### src/rtl/mmu_req_arbiter.sv
// Purpose: arbitrates N L1 line-request channels onto the single l1mmu port with a locked, registered grant.
// Latency: request seen in cycle N -> mmu_read/mmu_write in cycle N+1; done is combinational pass-through.
// Backpressure: requesters hold their request until req_done; a one-cycle RELEASE follows every transaction.
//
// Ports:
//   sys_clk, rst_n                 clock, async active-low reset
//   req_read/req_write/req_addr/
//   req_write_data                 per-channel request, packed channel i at [i*W +: W]
//   req_done, req_read_data        one-hot completion pulse and broadcast read line
//   mmu_read/mmu_write/mmu_addr/
//   mmu_write_data                 command to l1mmu
//   mmu_done, mmu_read_data        completion from l1mmu
//   grant_valid, grant_id          in-flight status and granted channel
module mmu_req_arbiter #(
  parameter int NUM_CH  = 2,
  parameter int LINE_W  = 256,
  parameter int ADDR_W  = 32,
  parameter int RR_MODE = 1
) (
  input  logic                       sys_clk,
  input  logic                       rst_n,
  input  logic [NUM_CH-1:0]          req_read,
  input  logic [NUM_CH-1:0]          req_write,
  input  logic [NUM_CH*ADDR_W-1:0]   req_addr,
  input  logic [NUM_CH*LINE_W-1:0]   req_write_data,
  output logic [NUM_CH-1:0]          req_done,
  output logic [LINE_W-1:0]          req_read_data,
  output logic                       mmu_read,
  output logic                       mmu_write,
  output logic [ADDR_W-1:0]          mmu_addr,
  output logic [LINE_W-1:0]          mmu_write_data,
  input  logic                       mmu_done,
  input  logic [LINE_W-1:0]          mmu_read_data,
  output logic                       grant_valid,
  output logic [$clog2(NUM_CH)-1:0]  grant_id
);

  localparam int CH_W = $clog2(NUM_CH);

  typedef enum logic [1:0] {
    ST_IDLE    = 2'd0,
    ST_BUSY    = 2'd1,
    ST_RELEASE = 2'd2
  } state_t;

  state_t              state_q, state_d;
  logic [CH_W-1:0]     last_grant_q;
  logic [CH_W-1:0]     grant_id_q;
  logic                cmd_read_q, cmd_write_q;
  logic [ADDR_W-1:0]   cmd_addr_q;
  logic [NUM_CH-1:0]   cand;
  logic                sel_vld;
  logic [CH_W-1:0]     sel_id;

  assign cand     = req_read | req_write;
  assign grant_id = grant_id_q;

  // Candidate selection. Loops run from the least-preferred position down so
  // the most-preferred candidate is the last assignment to stick.
  always_comb begin
    sel_vld = 1'b0;
    sel_id  = '0;
    if (RR_MODE != 0) begin
      for (int k = NUM_CH; k >= 1; k--) begin
        if (cand[(int'(last_grant_q) + k) % NUM_CH]) begin
          sel_vld = 1'b1;
          sel_id  = CH_W'((int'(last_grant_q) + k) % NUM_CH);
        end
      end
    end else begin
      for (int i = NUM_CH - 1; i >= 0; i--) begin
        if (cand[i]) begin
          sel_vld = 1'b1;
          sel_id  = CH_W'(i);
        end
      end
    end
  end

  // State register
  always_ff @(posedge sys_clk or negedge rst_n) begin
    if (!rst_n) state_q <= ST_IDLE;
    else        state_q <= state_d;
  end

  // Next-state logic
  always_comb begin
    state_d = state_q;
    case (state_q)
      ST_IDLE:    if (sel_vld)  state_d = ST_BUSY;
      ST_BUSY:    if (mmu_done) state_d = ST_RELEASE;
      ST_RELEASE:               state_d = ST_IDLE;
      default:                  state_d = ST_IDLE;
    endcase
  end

  // Grant and command latch. The command is captured once at grant time so the
  // l1mmu sees a stable request even if the requester changes or drops its inputs.
  always_ff @(posedge sys_clk or negedge rst_n) begin
    if (!rst_n) begin
      grant_id_q   <= '0;
      last_grant_q <= CH_W'(NUM_CH - 1);
      cmd_read_q   <= 1'b0;
      cmd_write_q  <= 1'b0;
      cmd_addr_q   <= '0;
    end else if (state_q == ST_IDLE && sel_vld) begin
      grant_id_q   <= sel_id;
      last_grant_q <= sel_id;
      cmd_addr_q   <= req_addr[sel_id*ADDR_W +: ADDR_W];
      cmd_write_q  <= req_write[sel_id];
      cmd_read_q   <= req_read[sel_id] & ~req_write[sel_id];
    end
  end

  // Outputs: everything toward l1mmu and the requesters is gated by BUSY
  always_comb begin
    mmu_read       = 1'b0;
    mmu_write      = 1'b0;
    mmu_addr       = '0;
    mmu_write_data = '0;
    grant_valid    = 1'b0;
    req_done       = '0;
    req_read_data  = '0;
    if (state_q == ST_BUSY) begin
      mmu_read       = cmd_read_q;
      mmu_write      = cmd_write_q;
      mmu_addr       = cmd_addr_q;
      mmu_write_data = req_write_data[grant_id_q*LINE_W +: LINE_W];
      grant_valid    = 1'b1;
      if (mmu_done) begin
        req_done      = NUM_CH'(1) << grant_id_q;
        req_read_data = mmu_read_data;
      end
    end
  end

endmodule

### config.mk
export PLATFORM = ihp-sg13g2
export DESIGN_NAME = mmu_req_arbiter
export DESIGN_NICKNAME = d
export VERILOG_FILES = /design/src/rtl/mmu_req_arbiter.sv
export SDC_FILE = /design/constraint.sdc
export NUM_CORES = 1
export LEC_CHECK = 0
export BUFFER_PORTS_ARGS = -buffer_cell sg13g2_buf_2
export CAP_MARGIN = 5
export CORE_AREA = 25 25 455 458
export DETAILED_ROUTE_END_ITERATION = 7
export DIE_AREA = 0 0 480 483
export GPL_TIMING_DRIVEN = 0
export PLACE_DENSITY = 0.3
export SKIP_CTS_REPAIR_TIMING = 1
export SLEW_MARGIN = 20
export SYNTH_ARGS = -nofsm -noshare
export SYNTH_HDL_FRONTEND = slang
export SYNTH_SLANG_ARGS = --single-unit
### constraint.sdc
create_clock -name sys_clk -period 0.8 [get_ports sys_clk]
set_input_delay 0.04 -clock sys_clk [delete_from_list [all_inputs] [get_ports sys_clk]]
set_output_delay 0.04 -clock sys_clk [all_outputs]
set_load 0.005 [all_outputs]
### ihp-sg13g2_excerpts/config.mk
# Excerpt of ihp-sg13g2/config.mk
# A value set with ?= is a default, which the design's own settings replace.
export DONT_USE_CELLS += \
sg13g2_lgcp_1 \
sg13g2_sighold \
sg13g2_slgcp_1 \
sg13g2_dfrbp_2
export IO_PLACER_V ?= Metal2
export IO_PLACER_H ?= Metal3
export CORE_MARGIN ?= 17.5
export PLACE_DENSITY ?= 0.65
export MIN_ROUTING_LAYER    ?= Metal2
export MAX_ROUTING_LAYER    ?= Metal5
### ihp-sg13g2_excerpts/tech.lef
# Excerpt of ihp-sg13g2/lef/sg13g2_tech.lef
LAYER Metal1
  TYPE ROUTING ;
  DIRECTION HORIZONTAL ;
  PITCH 0.42 ;
  WIDTH 0.16 ;
END Metal1
LAYER Metal2
  TYPE ROUTING ;
  DIRECTION VERTICAL ;
  PITCH 0.48 ;
  WIDTH 0.20 ;
END Metal2
LAYER Metal3
  TYPE ROUTING ;
  DIRECTION HORIZONTAL ;
  PITCH 0.42 ;
  WIDTH 0.20 ;
END Metal3
LAYER Metal4
  TYPE ROUTING ;
  DIRECTION VERTICAL ;
  PITCH 0.48 ;
  WIDTH 0.20 ;
END Metal4
LAYER Metal5
  TYPE ROUTING ;
  DIRECTION HORIZONTAL ;
  PITCH 0.42 ;
  WIDTH 0.20 ;
END Metal5
# Excerpt of ihp-sg13g2/lef/sg13g2_stdcell.lef
SITE CoreSite
  CLASS CORE ;
  SIZE 0.48 BY 3.78 ;
END CoreSite
### ihp-sg13g2_excerpts/setRC.tcl
# Excerpt of ihp-sg13g2/setRC.tcl
# Resistance in kohm and capacitance in pF, per um of wire. Final timing uses extracted values instead.
set_layer_rc -layer Metal2 -resistance 2.53519E-03 -capacitance 1.69121E-04
set_layer_rc -layer Metal3 -resistance 1.54329E-03 -capacitance 1.82832E-04
set_layer_rc -layer Metal4 -resistance 6.31424E-04 -capacitance 1.66454E-04
set_layer_rc -layer Metal5 -resistance 6.84051E-04 -capacitance 8.57431E-05
set_wire_rc -signal -resistance 2.07259E-03 -capacitance 1.73072E-04
set_wire_rc -clock -resistance 2.48603E-03 -capacitance 1.44812E-04
### ihp-sg13g2_excerpts/cells.lib
/* Parts of the Liberty data used for synthesis and timing (excerpt, values as in the source).
   Cells: for some kinds of gate, the type with the most total area after synthesis (run 1). Some
   cells of the worst setup path after synthesis (run 1) are included. Delay tables are given for
   some arcs of that path. Of an arc's conditions, only those that set its delay on the path are
   kept. Further tables are examples, with their first few index points only. Everything else is
   left out. */
/* ihp-sg13g2/lib/sg13g2_stdcell_typ_1p20V_25C.lib */
library (sg13g2_stdcell_typ_1p20V_25C) {
  delay_model : table_lookup;
  capacitive_load_unit (1,pf);
  leakage_power_unit : "1pW";
  time_unit : "1ns";
  voltage_unit : "1V";
  nom_temperature : 25;
  nom_voltage : 1.2;
  operating_conditions (sg13g2_stdcell_typ_1p20V_25C) {
    process : 1;
    temperature : 25;
    voltage : 1.2;
  }
  power_lut_template (POWER_7x7ds1) {
    variable_1 : input_transition_time;
    variable_2 : total_output_net_capacitance;
  }
  lu_table_template (TIMING_DELAY_7x7ds1) {
    variable_1 : input_net_transition;
    variable_2 : total_output_net_capacitance;
  }
  cell (sg13g2_a21oi_1) {
    area : 9.072;
    cell_leakage_power : 114.477;
    pin (Y) {
      direction : "output";
      function : "!((A1*A2)+B1)";
      max_capacitance : 0.3;
    }
    pin (A1) {
      direction : "input";
      capacitance : 0.00301392;
    }
    pin (A2) {
      direction : "input";
      capacitance : 0.00304949;
    }
    pin (B1) {
      direction : "input";
      capacitance : 0.00287829;
    }
  }
  cell (sg13g2_a221oi_1) {
    area : 14.5152;
    pin (Y) {
      direction : "output";
      function : "!((A1*A2)+(B1*B2)+C1)";
      max_capacitance : 0.3;
      timing () {
        related_pin : "B2";
        timing_sense : negative_unate;
        timing_type : combinational;
        when : "(A1 * !A2 * B1 * !C1)";
        cell_rise (TIMING_DELAY_7x7ds1) {
          index_1 ("0.0186, 0.0966, 0.174, 0.3294, 0.6408, 1.263, 2.5074");
          index_2 ("0.001, 0.0234, 0.039, 0.0648, 0.108, 0.18, 0.3");
          values ( \
            "0.107336, 0.3069, 0.444153, 0.670791, 1.05023, 1.68157, 2.73412", \
            "0.136267, 0.33759, 0.475176, 0.70241, 1.08132, 1.71433, 2.76564", \
            "0.157489, 0.364341, 0.502094, 0.729024, 1.10886, 1.74051, 2.79396", \
            "0.190059, 0.415989, 0.55627, 0.784059, 1.16386, 1.79589, 2.8489", \
            "0.23475, 0.5061, 0.657984, 0.894278, 1.27707, 1.90975, 2.9628", \
            "0.292029, 0.639331, 0.81966, 1.08393, 1.48967, 2.13348, 3.18669", \
            "0.375875, 0.83052, 1.06028, 1.38107, 1.84952, 2.54799, 3.6347" \
          );
        }
      }
    }
    pin (A1) {
      direction : "input";
      capacitance : 0.00296655;
    }
    pin (A2) {
      direction : "input";
      capacitance : 0.00300247;
    }
    pin (B1) {
      direction : "input";
      capacitance : 0.00292453;
    }
    pin (B2) {
      direction : "input";
      capacitance : 0.00302059;
    }
    pin (C1) {
      direction : "input";
      capacitance : 0.0028559;
    }
  }
  cell (sg13g2_and2_1) {
    area : 9.072;
    cell_leakage_power : 137.61;
    pin (X) {
      direction : "output";
      function : "(A*B)";
      max_capacitance : 0.3;
      internal_power () {
        related_pin : "B";
        rise_power (POWER_7x7ds1) {
          index_1 ("0.0186, 0.0966");
          index_2 ("0.001, 0.0234");
          values ( \
            "0.00794628, 0.00835555", \
            "0.00769558, 0.00806195" \
          );
        }
      }
    }
    pin (A) {
      direction : "input";
      capacitance : 0.00254256;
    }
    pin (B) {
      direction : "input";
      capacitance : 0.00253612;
    }
  }
  cell (sg13g2_buf_8) {
    area : 23.5872;
    cell_leakage_power : 692.69;
    pin (X) {
      direction : "output";
      function : "A";
      max_capacitance : 2.4;
    }
    pin (A) {
      direction : "input";
      capacitance : 0.00856578;
    }
  }
  cell (sg13g2_dfrbpq_1) {
    area : 48.9888;
    cell_leakage_power : 510.516;
    pin (Q) {
      direction : "output";
      function : "IQ";
      max_capacitance : 0.3;
      timing () {
        related_pin : "CLK";
        timing_sense : non_unate;
        timing_type : rising_edge;
        cell_rise (TIMING_DELAY_7x7ds1) {
          index_1 ("0.0186, 0.0966, 0.174, 0.3294, 0.6408, 1.263, 2.5074");
          index_2 ("0.001, 0.0234, 0.039, 0.0648, 0.108, 0.18, 0.3");
          values ( \
            "0.156312, 0.221556, 0.264872, 0.336742, 0.456284, 0.655461, 0.98727", \
            "0.193883, 0.259702, 0.303134, 0.374646, 0.494267, 0.693571, 1.02603", \
            "0.219552, 0.28525, 0.328671, 0.400172, 0.519756, 0.718981, 1.05283", \
            "0.258003, 0.323679, 0.367198, 0.438686, 0.558207, 0.75734, 1.0894", \
            "0.313349, 0.378983, 0.422406, 0.494019, 0.613563, 0.812697, 1.14462", \
            "0.389671, 0.455303, 0.498808, 0.570266, 0.689911, 0.889149, 1.22102", \
            "0.492522, 0.55849, 0.601935, 0.673454, 0.793027, 0.992345, 1.32417" \
          );
        }
      }
    }
    pin (CLK) {
      direction : "input";
      capacitance : 0.00276968;
    }
    pin (D) {
      direction : "input";
      capacitance : 0.00141962;
    }
    pin (RESET_B) {
      direction : "input";
      capacitance : 0.00508666;
    }
    ff (IQ,IQN) {
      clear : "RESET_B'";
      clocked_on : "CLK";
      next_state : "D";
    }
  }
  cell (sg13g2_inv_1) {
    area : 5.4432;
    pin (Y) {
      direction : "output";
      function : "!(A)";
      max_capacitance : 0.3;
      timing () {
        related_pin : "A";
        timing_sense : negative_unate;
        timing_type : combinational;
        cell_fall (TIMING_DELAY_7x7ds1) {
          index_1 ("0.0186, 0.0966, 0.174, 0.3294, 0.6408, 1.263, 2.5074");
          index_2 ("0.001, 0.0234, 0.039, 0.0648, 0.108, 0.18, 0.3");
          values ( \
            "0.0198838, 0.0721482, 0.106608, 0.163526, 0.258838, 0.417664, 0.68239", \
            "0.0396842, 0.11785, 0.155482, 0.21366, 0.309006, 0.467732, 0.732414", \
            "0.0504068, 0.151895, 0.196172, 0.259858, 0.357974, 0.517016, 0.781368", \
            "0.0639681, 0.20284, 0.259958, 0.33725, 0.447722, 0.613551, 0.87889", \
            "0.0825663, 0.278092, 0.355484, 0.457674, 0.59548, 0.788178, 1.07181", \
            "0.10692, 0.382434, 0.493138, 0.633677, 0.820791, 1.06594, 1.40599", \
            "0.138582, 0.518518, 0.678865, 0.883179, 1.1421, 1.4823, 1.92415" \
          );
        }
      }
    }
    pin (A) {
      direction : "input";
      capacitance : 0.00286745;
    }
  }
  cell (sg13g2_nand2b_1) {
    area : 9.072;
    cell_leakage_power : 128.618;
    pin (Y) {
      direction : "output";
      function : "!(!A_N*B)";
      max_capacitance : 0.3;
      internal_power () {
        related_pin : "B";
        rise_power (POWER_7x7ds1) {
          index_1 ("0.0186, 0.0966");
          index_2 ("0.001, 0.0234");
          values ( \
            "0.00203708, 0.00218975", \
            "0.00189283, 0.00205823" \
          );
        }
      }
    }
    pin (A_N) {
      direction : "input";
      capacitance : 0.00224218;
    }
    pin (B) {
      direction : "input";
      capacitance : 0.00302537;
    }
  }
}
# Cells and area after synthesis (run 1), for the excerpt's cell types
# lib_cell count area_um2
set synth_cell_usage {}
lappend synth_cell_usage {and2_1 260 2358.7}
lappend synth_cell_usage {nand2b_1 259 2349.6}
lappend synth_cell_usage {a21oi_1 258 2340.6}
lappend synth_cell_usage {dfrbpq_1 38 1861.6}
lappend synth_cell_usage {buf_8 26 613.3}
lappend synth_cell_usage {inv_1 35 190.5}
lappend synth_cell_usage {a221oi_1 1 14.5}
lappend synth_cell_usage {{other types (16)} 475 3956.0}
lappend synth_cell_usage {{all cells} 1352 13684.8}

# Cell delays on the worst setup path before layout (run 1)
# OpenSTA, ideal clock, no wires.
dict set report synth_path_start {
  path_kind {register to register}
  launch_clock_arrival_ns 0.0000
}
# lib_cell pins edge_in_out input_transition_ns output_load_pF cell_delay_ns t_out_ns
set synth_arcs {}
lappend synth_arcs {dfrbpq_1 {CLK to Q} {rise to rise} 0.0000 0.0112 0.1770 0.1770}
lappend synth_arcs {inv_1 {A to Y} {rise to fall} 0.0563 0.0090 0.0527 0.2297}
lappend synth_arcs {a221oi_1 {B2 to Y} {fall to rise} 0.0406 0.0027 0.1304 0.3601}
lappend synth_arcs {buf_2 {A to X} {rise to rise} 0.1040 0.0356 0.1498 0.5099}
lappend synth_arcs {buf_8 {A to X} {rise to rise} 0.0838 0.0318 0.0996 0.6096}
lappend synth_arcs {a22oi_1 {B1 to Y} {rise to fall} 0.0320 0.0031 0.0527 0.6623}
lappend synth_arcs {o21ai_1 {B1 to Y} {fall to rise} 0.0479 0.0014 0.0367 0.6990}
dict set report synth_capture {
  arrival_ns 0.6990
  required_ns 0.6732
  path_slack_ns -0.0258
}

==> results.yml, run 1 <==
run_status:
  outcome: "finished, violations left"
  violations: "negative setup slack"
yosys:
  ys_seq_area_share_pct: 13.6
  synth_compound_area_share_pct: 22.3
  synth_cell_type_count: 23
  synth_area_mm2: 0.0137
  synth_warnings: 1
  synth_cells: 1352
  synth_comb_area_leader: "simple AND/OR/NAND/NOR gates"
  synth_mux_area_share_pct: 0.133
  synth-seq-cells: 38
  synth-simple-area-share_pct: 50.3
  syn_nets: 2191
  synth_xor_area_share_pct: 0
  syn_area_per_cell_um2: 10.1
placed_design:
  hpwl_um: 206000
  place.gp.congestion: 0.738
  portBuffers: 1388
  placed_cell_area_mm2: 0.0272
clocking:
  cts-root-buf: "buf_16"
  cts_tree: "built"
  clkTransAtPathRegs_ns: 0.02
  cts.sinks: 38
  clockBufferDepth: 2
  numCtsBuffers: 9
  h-tree-depth: 3
  clock_latency_ns: 0.16
pwr:
  clkPwrFrac_pct: 5.2
  design_power_total_mw: 44.7
  leakage_nw: 9760
  ir_drop_uv: 27100
  pwr-share-comb_pct: 85.8
  p_int_mw: 23.6
  p_per_area_mw_per_mm2: 1410
  sw_frac_of_total_pct: 47.1
  power.switching_mw: 21.1
  p_seq_share_pct: 9.1
flow_run:
  drv_cap: 0
sta:
  finalClockSkew_ns: 0.00128
  setup_viol: 584
  fin_crit_ns: 1.46
  min_period_over_period_pct: 182
  fmaxAchievable_mhz: 686
  finalMaxSlewViolations: 0
  finalHoldViolCount: 0
  drv_fanout: 0
  rsz0062_at_grt: "true"
  worst_slew_pin_slew_ns: 0.313
  finalWorstSetupSlack_ns: -0.659
  tns_ns: -287.93
  slew_headroom_pct: 87.5
critical_path:
  endpoint_kind: "output port"
  cp.arrival_ns: 1.42
  crit_type: "flip-flop to output port"
  cp.required_ns: 0.76
  r2r_end: "cmd_addr_q[8]"
  reg2reg_depth: 7
  r2r_slack_ns: -0.48
  worstReg2RegStart: "state_q[0]"
  critPathLaunchType: "flip-flop"
  critPathMaxFanout: 8
detailed_routing:
  wirelength_metal2_um: 114000
  detail-route-antenna-nets: 0
  vias: 16500
  wl_metal3_um: 93700
  drtIter0Drc: 1456
  wl_per_cell_um: 74.8
  first_pass_iters: 5
  drc: 0
  wirelength_um: 218000
  drt-vias-per-instance: 5.66
  wl_metal4_um: 9180
min_path:
  worstHoldStart: "mmu_done"
  holdPathStages: 2
  worstHoldPathType: "primary input to flip-flop"
  worst_hold_path.endpoint: "state_q[0]"
global_routing:
  antenna_found_initial: 39
  grt_pass1_wl_um: 256000
  first_global_vias: 16800
  grtUsageTotal_pct: 11.6
  grt_overflow: 0
  grt_max_degree: 9
die:
  num_rows: 114
  tapCellCount: 0
  die_width_um: 480
  die_h_um: 483
  start_util_pct: 7.40
  ios: 1389
  die_area_mm2: 0.232
  core-area_mm2: 0.185
final_layout:
  final_core_util_pct: 17.1
  design_area_mm2: 0.0316
  num-fill-cells: 14100
  drive_gt1_share_pct: 63.0
  area_growth_pct: 131
  nNetsFinal: 3744
-- critical path, cell delays in order, from the launching register on --
cell and delay [ns]:
dfrbpq_1 0.18, nand2b_2 0.13, buf_8 0.09, buf_16 0.07
buf_2 0.09, buf_8 0.09, buf_16 0.08, buf_8 0.09
a21oi_1 0.26, buf_2 0.16
-- flip-flops by register name, indices dropped and copies added (netlist names) --
signal,cells
last_grant_q,1
cmd_write_q,1
state_q,2
cmd_addr_q,32
grant_id,1
cmd_read_q,1
-- metrics by stage --
stage | cells | hold WS, ns | setup WS (ns)
final | 2915 | 0.0524 | -0.659
after global routing | 2910 | 0.0523 | -0.778
after CTS | 2883 | 0.0493 | -1.91
after detailed placement | 2872 | 0.226 | -1.70
after global placement | 2740 | 0.227 | -0.833
after floorplan | 1352 | 0.123 | -0.0138
-- how the worst max path moves through the flow --
stage | startpoint | slack (ns) | end
floorplan | state_q[1] | -0.01 | cmd_addr_q[10]
global placement | state_q[1] | -0.83 | mmu_write_data[208]
detailed placement | state_q[1] | -1.70 | mmu_write_data[208]
CTS | state_q[1] | -1.91 | mmu_write_data[208]
global route | state_q[1] | -0.78 | mmu_write_data[208]
finish | state_q[1] | -0.66 | mmu_write_data[86]
-- final cells by class --
cell class	instances	area [um2]	area share, %
clock inverter	2	10.9	0.0344
antenna	10	54.4	0.172
clock buffer	9	408	1.29
inverter	36	200	0.631
buffer	130	2360	7.47
timing repair buffer	1543	15900	50.2
multi-input combinational	1147	10900	34.3
sequential	38	1860	5.89
-- cell usage after synthesis --
cell type | instances | share of area (%)
buf_8 | 26 | 4.5
inv_2 | 1 | 0.053
mux2_1 | 1 | 0.13
nor2_1 | 35 | 1.9
nor4_1 | 1 | 0.080
dfrbpq_1 | 38 | 14
a21o_1 | 2 | 0.19
buf_4 | 13 | 1.4
o21ai_1 | 36 | 2.4
buf_1 | 24 | 1.3
buf_2 | 66 | 4.4
nand2b_1 | 259 | 17
and3_1 | 1 | 0.093
buf_16 | 2 | 0.66
inv_1 | 35 | 1.4
or2_1 | 2 | 0.13
a22oi_1 | 32 | 2.5
and2_1 | 260 | 17
a21oi_1 | 258 | 17
nand2_1 | 257 | 14
nor2b_1 | 1 | 0.066
nor3_1 | 1 | 0.066
a221oi_1 | 1 | 0.11
-- placed cells by master (no fill, tap or decap), drive strengths merged --
cell type and instances:
buf 1682, and2 260, nand2b 259, a21oi 258
nand2 257, dfrbpq 38, inv 38, o21ai 36
nor2 35, a22oi 32, antennanp 10, or2 2
a21o 2, nor2b 1, nor4 1, and3 1
a221oi 1, nor3 1, mux2 1
-- layer usage --
| layer | vias to the layer above | part of all wire [%] | GRT usage, % |
|---|---|---|---|
| Metal1 | 7454 | - | - |
| Metal2 | 8398 | 52 | 28.5 |
| Metal3 | 604 | 43 | 17.9 |
| Metal4 | 50 | 4.2 | 0.771 |
| Metal5 | - | 0.32 | 0.0831 |
-- cells by family (layout without fill, tap and decap cells) --
logic type / Yosys count / after routing
DFF: 38 / 38
and+or+nand+nor: 817 / 817
AOI/OAI and AO/OA: 329 / 329
buffers and inverters: 167 / 1720
other: 0 / 10
muxes: 1 / 1
-- power by group through the flow --
stage	combinational [mW]	clock (mW)	sequential [mW]
floorplan	11.5	0	4.01
global placement	29.0	0	4.06
detailed placement	30.7	0	4.05
CTS	30.8	2.33	4.04
global route	41.1	2.41	4.13
finish	38.4	2.31	4.06
(Power assumes the default switching activity.)
==> inputs of run 2 (changes only) <==
--- a/config.mk
+++ b/config.mk
@@ -12,6 +12,7 @@
 export DIE_AREA = 0 0 480 483
 export GPL_TIMING_DRIVEN = 0
 export PLACE_DENSITY = 0.3
+export REMOVE_ABC_BUFFERS = 1
 export SKIP_CTS_REPAIR_TIMING = 1
 export SLEW_MARGIN = 20
 export SYNTH_ARGS = -nofsm -noshare
==> results.yml, run 2 (same netlist as run 1, synthesis figures left out) <==
placed_design:
  hpwl_um: 171000
  place.gp.congestion: 0.764
  portBuffers: 1388
  placed_cell_area_mm2: 0.0262
clocking:
  numCtsBuffers: 9
  clockBufferDepth: 2
  cts.sinks: 38
  h-tree-depth: 3
  cts_tree: "built"
  clock_latency_ns: 0.17
  cts-root-buf: "buf_16"
  clkTransAtPathRegs_ns: 0.02
die:
  die_h_um: 483
  die_area_mm2: 0.232
  num_rows: 114
  ios: 1389
  core-area_mm2: 0.185
  tapCellCount: 0
  start_util_pct: 7.40
  die_width_um: 480
pwr:
  clkPwrFrac_pct: 5.2
  leakage_nw: 9680
  pwr-share-comb_pct: 85.9
  p_seq_share_pct: 8.9
  ir_drop_uv: 21100
  p_per_area_mw_per_mm2: 1340
  p_int_mw: 26.8
  design_power_total_mw: 45.9
  power.switching_mw: 19.1
  sw_frac_of_total_pct: 41.7
global_routing:
  grt_max_degree: 9
  grtUsageTotal_pct: 9.60
  first_global_vias: 15700
  grt_overflow: 0
  grt_pass1_wl_um: 216000
  antenna_found_initial: 34
sta:
  finalMaxSlewViolations: 0
  finalClockSkew_ns: 0.00559
  fin_crit_ns: 1.54
  slew_headroom_pct: 88.4
  drv_fanout: 0
  finalHoldViolCount: 0
  worst_slew_pin_slew_ns: 0.290
  fmaxAchievable_mhz: 651
  hold_slack_ns: 0.0252
  setup_viol: 586
  rsz0062_at_grt: "true"
  min_period_over_period_pct: 192
  finalWorstSetupSlack_ns: -0.736
min_path:
  worst_hold_path.endpoint: "state_q[0]"
  holdPathStages: 2
  worstHoldPathType: "primary input to flip-flop"
  worstHoldStart: "mmu_done"
critical_path:
  crit_family: "buffers and inverters"
  startpoint: "state_q[1]"
  critPathLaunchType: "flip-flop"
  cp.required_ns: 0.76
  r2r_end: "cmd_addr_q[25]"
  cpMostUsedCell: "buf_16"
  critPathMaxFanout: 8
  critPathMaxStageDelay_ns: 0.18
  reg2reg_depth: 7
  r2r_slack_ns: -0.43
  cp.buffers_inverters: 11
  cp.arrival_ns: 1.50
  endpoint_kind: "output port"
  worstPathCellList: "nand2b_1 > buf_8 > buf_16 > buf_16 > inv_8 > and2_2 > buf_8 > buf_16 > buf_16 > buf_16 > buf_16 > buf_16 > and2_1 > buf_8"
  crit_type: "flip-flop to output port"
  crit_path_top_delay_cell: "dfrbpq_2"
  worstReg2RegStart: "state_q[0]"
detailed_routing:
  wl_per_cell_um: 62.7
  drtIter0Drc: 913
  drc: 0
  wirelength_um: 183000
  drt-vias-per-instance: 5.29
  wl_metal3_um: 83300
  wl_metal4_um: 5920
  first_pass_iters: 4
  vias: 15400
  detail-route-antenna-nets: 0
  wirelength_metal2_um: 93400
final_layout:
  drive_gt1_share_pct: 60.8
  layout_commonest_cell: "buf_2"
  nNetsFinal: 3756
  top_regs: "cmd_addr_q: 32 flops, state_q: 2 flops"
  final_core_util_pct: 18.6
  area_growth_pct: 151
  top_register: "cmd_addr_q"
  design_area_mm2: 0.0343
  largest_register_ffs: 32
  mostFrequentLayoutCells: "buf_2 (1304), and2_1 (250), nand2b_1 (247)"
run_status:
  outcome: "finished, violations left"
  violations: "negative setup slack"
flow_run:
  drv_cap: 0
## run 2: routing by layer
| layer | GRT usage, % | share of wire (%) | vias up |
|---|---|---|---|
| Metal1 | - | - | 7467 |
| Metal2 | 22.4 | 51 | 7532 |
| Metal3 | 15.8 | 46 | 384 |
| Metal4 | 0.772 | 3.2 | 52 |
| Metal5 | 0 | 0.20 | - |
## run 2: worst max path at each step
stage / endpoint / depth (start not counted)
2_1_floorplan: state_q[1] / 3
3_3_place_gp: req_done[0] / 5
3_5_place_dp: req_read_data[194] / 14
4_1_cts: req_read_data[194] / 14
5_1_grt: req_read_data[65] / 14
6_report: req_read_data[88] / 14
## run 2: worst reg2reg max path: stages, from the launching register on
cell      delay [ns]
dfrbpq_2        0.18
nor2_1          0.09
and3_1          0.14
buf_4           0.12
buf_4           0.13
buf_1           0.19
a22oi_1         0.19
o21ai_1         0.06
## run 2: through the flow
stage	setup WS, ns	instances	setup TNS (ns)
after floorplan	-5.59	1221	-2505.06
after global placement	-10.80	2609	-5035.59
after detailed placement	-1.95	2825	-669.96
after CTS	-2.17	2836	-790.33
after global routing	-0.858	2917	-388.52
final	-0.736	2919	-311.23
## run 2: power groups by stage
stage | clock, mW | sequential, mW | combinational, mW
floorplan | 0 | 3.91 | 4.58
global placement | 0 | 3.60 | 7.68
detailed placement | 0 | 4.06 | 26.4
CTS | 2.46 | 4.05 | 26.5
global route | 2.53 | 4.13 | 42.3
finish | 2.40 | 4.08 | 39.4
## run 2: final cells by class
class                   count  area (um2)
repair buffers           1685       21100
fillers                 13900      151000
multi-input cells        1147       10800
clock buffers               9         408
clock inverters             2        10.9
diodes                      2        10.9
flip-flops and latches     38        1870
inverters                  36         209
==> inputs of run 3 (changes only) <==
--- a/config.mk
+++ b/config.mk
@@ -7,9 +7,9 @@
 export LEC_CHECK = 0
 export BUFFER_PORTS_ARGS = -buffer_cell sg13g2_buf_2
 export CAP_MARGIN = 5
-export CORE_AREA = 25 25 455 458
+export CORE_AREA = 25 25 449 452
 export DETAILED_ROUTE_END_ITERATION = 7
-export DIE_AREA = 0 0 480 483
+export DIE_AREA = 0 0 474 477
 export GPL_TIMING_DRIVEN = 0
 export PLACE_DENSITY = 0.3
 export REMOVE_ABC_BUFFERS = 1
==> results.yml, run 3 (same netlist as run 1, synthesis figures left out) <==
sta:
  finalClockSkew_ns: 0.00659
  fin_crit_ns: 1.55
  worst_slew_pin_slew_ns: 0.283
  setup_viol: 588
  min_period_over_period_pct: 193
  hold_slack_ns: 0.0390
  fmaxAchievable_mhz: 647
  drv_fanout: 0
  slew_headroom_pct: 88.7
  finalWorstSetupSlack_ns: -0.747
  finalHoldViolCount: 0
  rsz0062_at_grt: "true"
  finalMaxSlewViolations: 0
global_routing:
  antenna_found_initial: 39
  use_metal4_pct: 0.477
  metal3_usage_pct: 16.6
  grt_max_degree: 9
  grtUsageTotal_pct: 9.76
  grt_overflow: 0
  grt_pass1_wl_um: 214000
  first_global_vias: 15900
  use_metal2_pct: 22.4
  top_usage_layer: "Metal2"
detailed_routing:
  wl_per_cell_um: 62.3
  vias: 15600
  drtIter0Drc: 1054
  first_pass_iters: 4
  drc: 0
  drt-vias-per-instance: 5.34
  wirelength_um: 182000
  detail-route-antenna-nets: 0
die:
  core-area_mm2: 0.179
  start_util_pct: 7.64
  die_area_mm2: 0.226
  die_width_um: 474
  tapCellCount: 0
  num_rows: 112
  die_h_um: 477
  ios: 1389
final_layout:
  top_regs: "cmd_addr_q: 32 flops, state_q: 2 flops"
  top_register: "cmd_addr_q"
  mostFrequentLayoutCells: "buf_2 (1308), nand2b_1 (249), and2_1 (240)"
  largest_register_ffs: 32
  layout_commonest_cell: "buf_2"
  area_growth_pct: 152
  nNetsFinal: 3754
  drive_gt1_share_pct: 59.7
min_path:
  worstHoldStart: "mmu_done"
  worstHoldPathType: "primary input to flip-flop"
  holdPathStages: 2
critical_path:
  startpoint: "state_q[1]"
  worstReg2RegStart: "state_q[0]"
  critPathMaxStageDelay_ns: 0.18
  critPathMaxFanout: 7
  critPathLaunchType: "flip-flop"
  crit_path_top_delay_cell: "dfrbpq_2"
  crit_type: "flip-flop to output port"
  cpMostUsedCell: "buf_16"
  cp.arrival_ns: 1.51
  cp.required_ns: 0.76
  r2r_end: "cmd_addr_q[22]"
  r2r_slack_ns: -0.49
  worstPathCellList: "nand2b_1 > buf_8 > buf_16 > buf_16 > inv_8 > and2_2 > buf_16 > buf_16 > buf_16 > buf_16 > buf_16 > and2_2 > buf_8"
  reg2reg_depth: 9
  endpoint_kind: "output port"
  cp-endpoint: "req_read_data[224]"
run_status:
  outcome: "finished, violations left"
  violations: "negative setup slack"
pwr:
  p_per_area_mw_per_mm2: 1340
  sw_frac_of_total_pct: 41.2
  pwr-share-comb_pct: 86.2
  clkPwrFrac_pct: 5.1
  leakage_nw: 9330
  p_seq_share_pct: 8.8
  power.switching_mw: 19.0
  ir_drop_uv: 31000
  p_int_mw: 27.2
placed_design:
  pre_cts_ws_ns: -1.60
  place.gp.congestion: 0.727
  hpwl_um: 171000
  portBuffers: 1388
clocking:
  cts.sinks: 38
  clockBufferDepth: 2
  clock_latency_ns: 0.17
  cts-root-buf: "buf_16"
  cts_tree: "built"
  clkTransAtPathRegs_ns: 0.02
  h-tree-depth: 3
  numCtsBuffers: 9
flow_run:
  drv_cap: 0
==> run 3: layout make-up <==
class	count	area, um2
fill	13400	145000
timing repair buffer	1683	21300
multi-input combinational	1147	10600
sequential	38	1870
clock buffer	9	408
inverter	36	209
clock inverter	2	10.9
antenna	2	10.9
==> run 3: worst max-delay path, delay by kind of cell, from the launching register on <==
family / cells / cell delay (ns)
buf+inv: 10 / 0.77
flops: 1 / 0.18
simple gates: 3 / 0.39
==> run 3: worst min-delay path by stage <==
| stage | endpoint | slack, ns |
|---|---|---|
| 2_1_floorplan | state_q[0] | 0.12 |
| 3_3_place_gp | state_q[0] | 0.22 |
| 3_5_place_dp | state_q[0] | 0.22 |
| 4_1_cts | state_q[0] | 0.02 |
| 5_1_grt | state_q[0] | 0.04 |
| 6_report | state_q[0] | 0.04 |
==> run 3: power by group through the flow <==
stage	registers [mW]	logic, mW	clock network [mW]
floorplan	3.91	4.58	0
global placement	3.61	7.75	0
detailed placement	4.03	26.5	0
CTS	4.03	26.5	2.40
global route	4.10	42.7	2.48
finish	4.04	39.8	2.35
==> run 3: per-stage QoR <==
step                      area [um2]  instances   TNS, ns  utilization (%)  total power, mW
after floorplan                12000       1221  -2505.06                -             8.50
after global placement         24600       2609  -4988.00             13.7             11.4
after detailed placement       26200       2822   -593.64             14.6             30.5
after CTS                      26600       2833   -705.71             14.8             33.0
after global routing           34400       2917   -380.65             19.2             49.3
final                          34400       2917   -307.09             19.2             46.2
==> run 3: metal layers <==
metal / share of wire, % / wire length [um]
Metal5: 0.19 / 343
Metal2: 49 / 89800
Metal4: 3.3 / 5960
Metal3: 47 / 85700
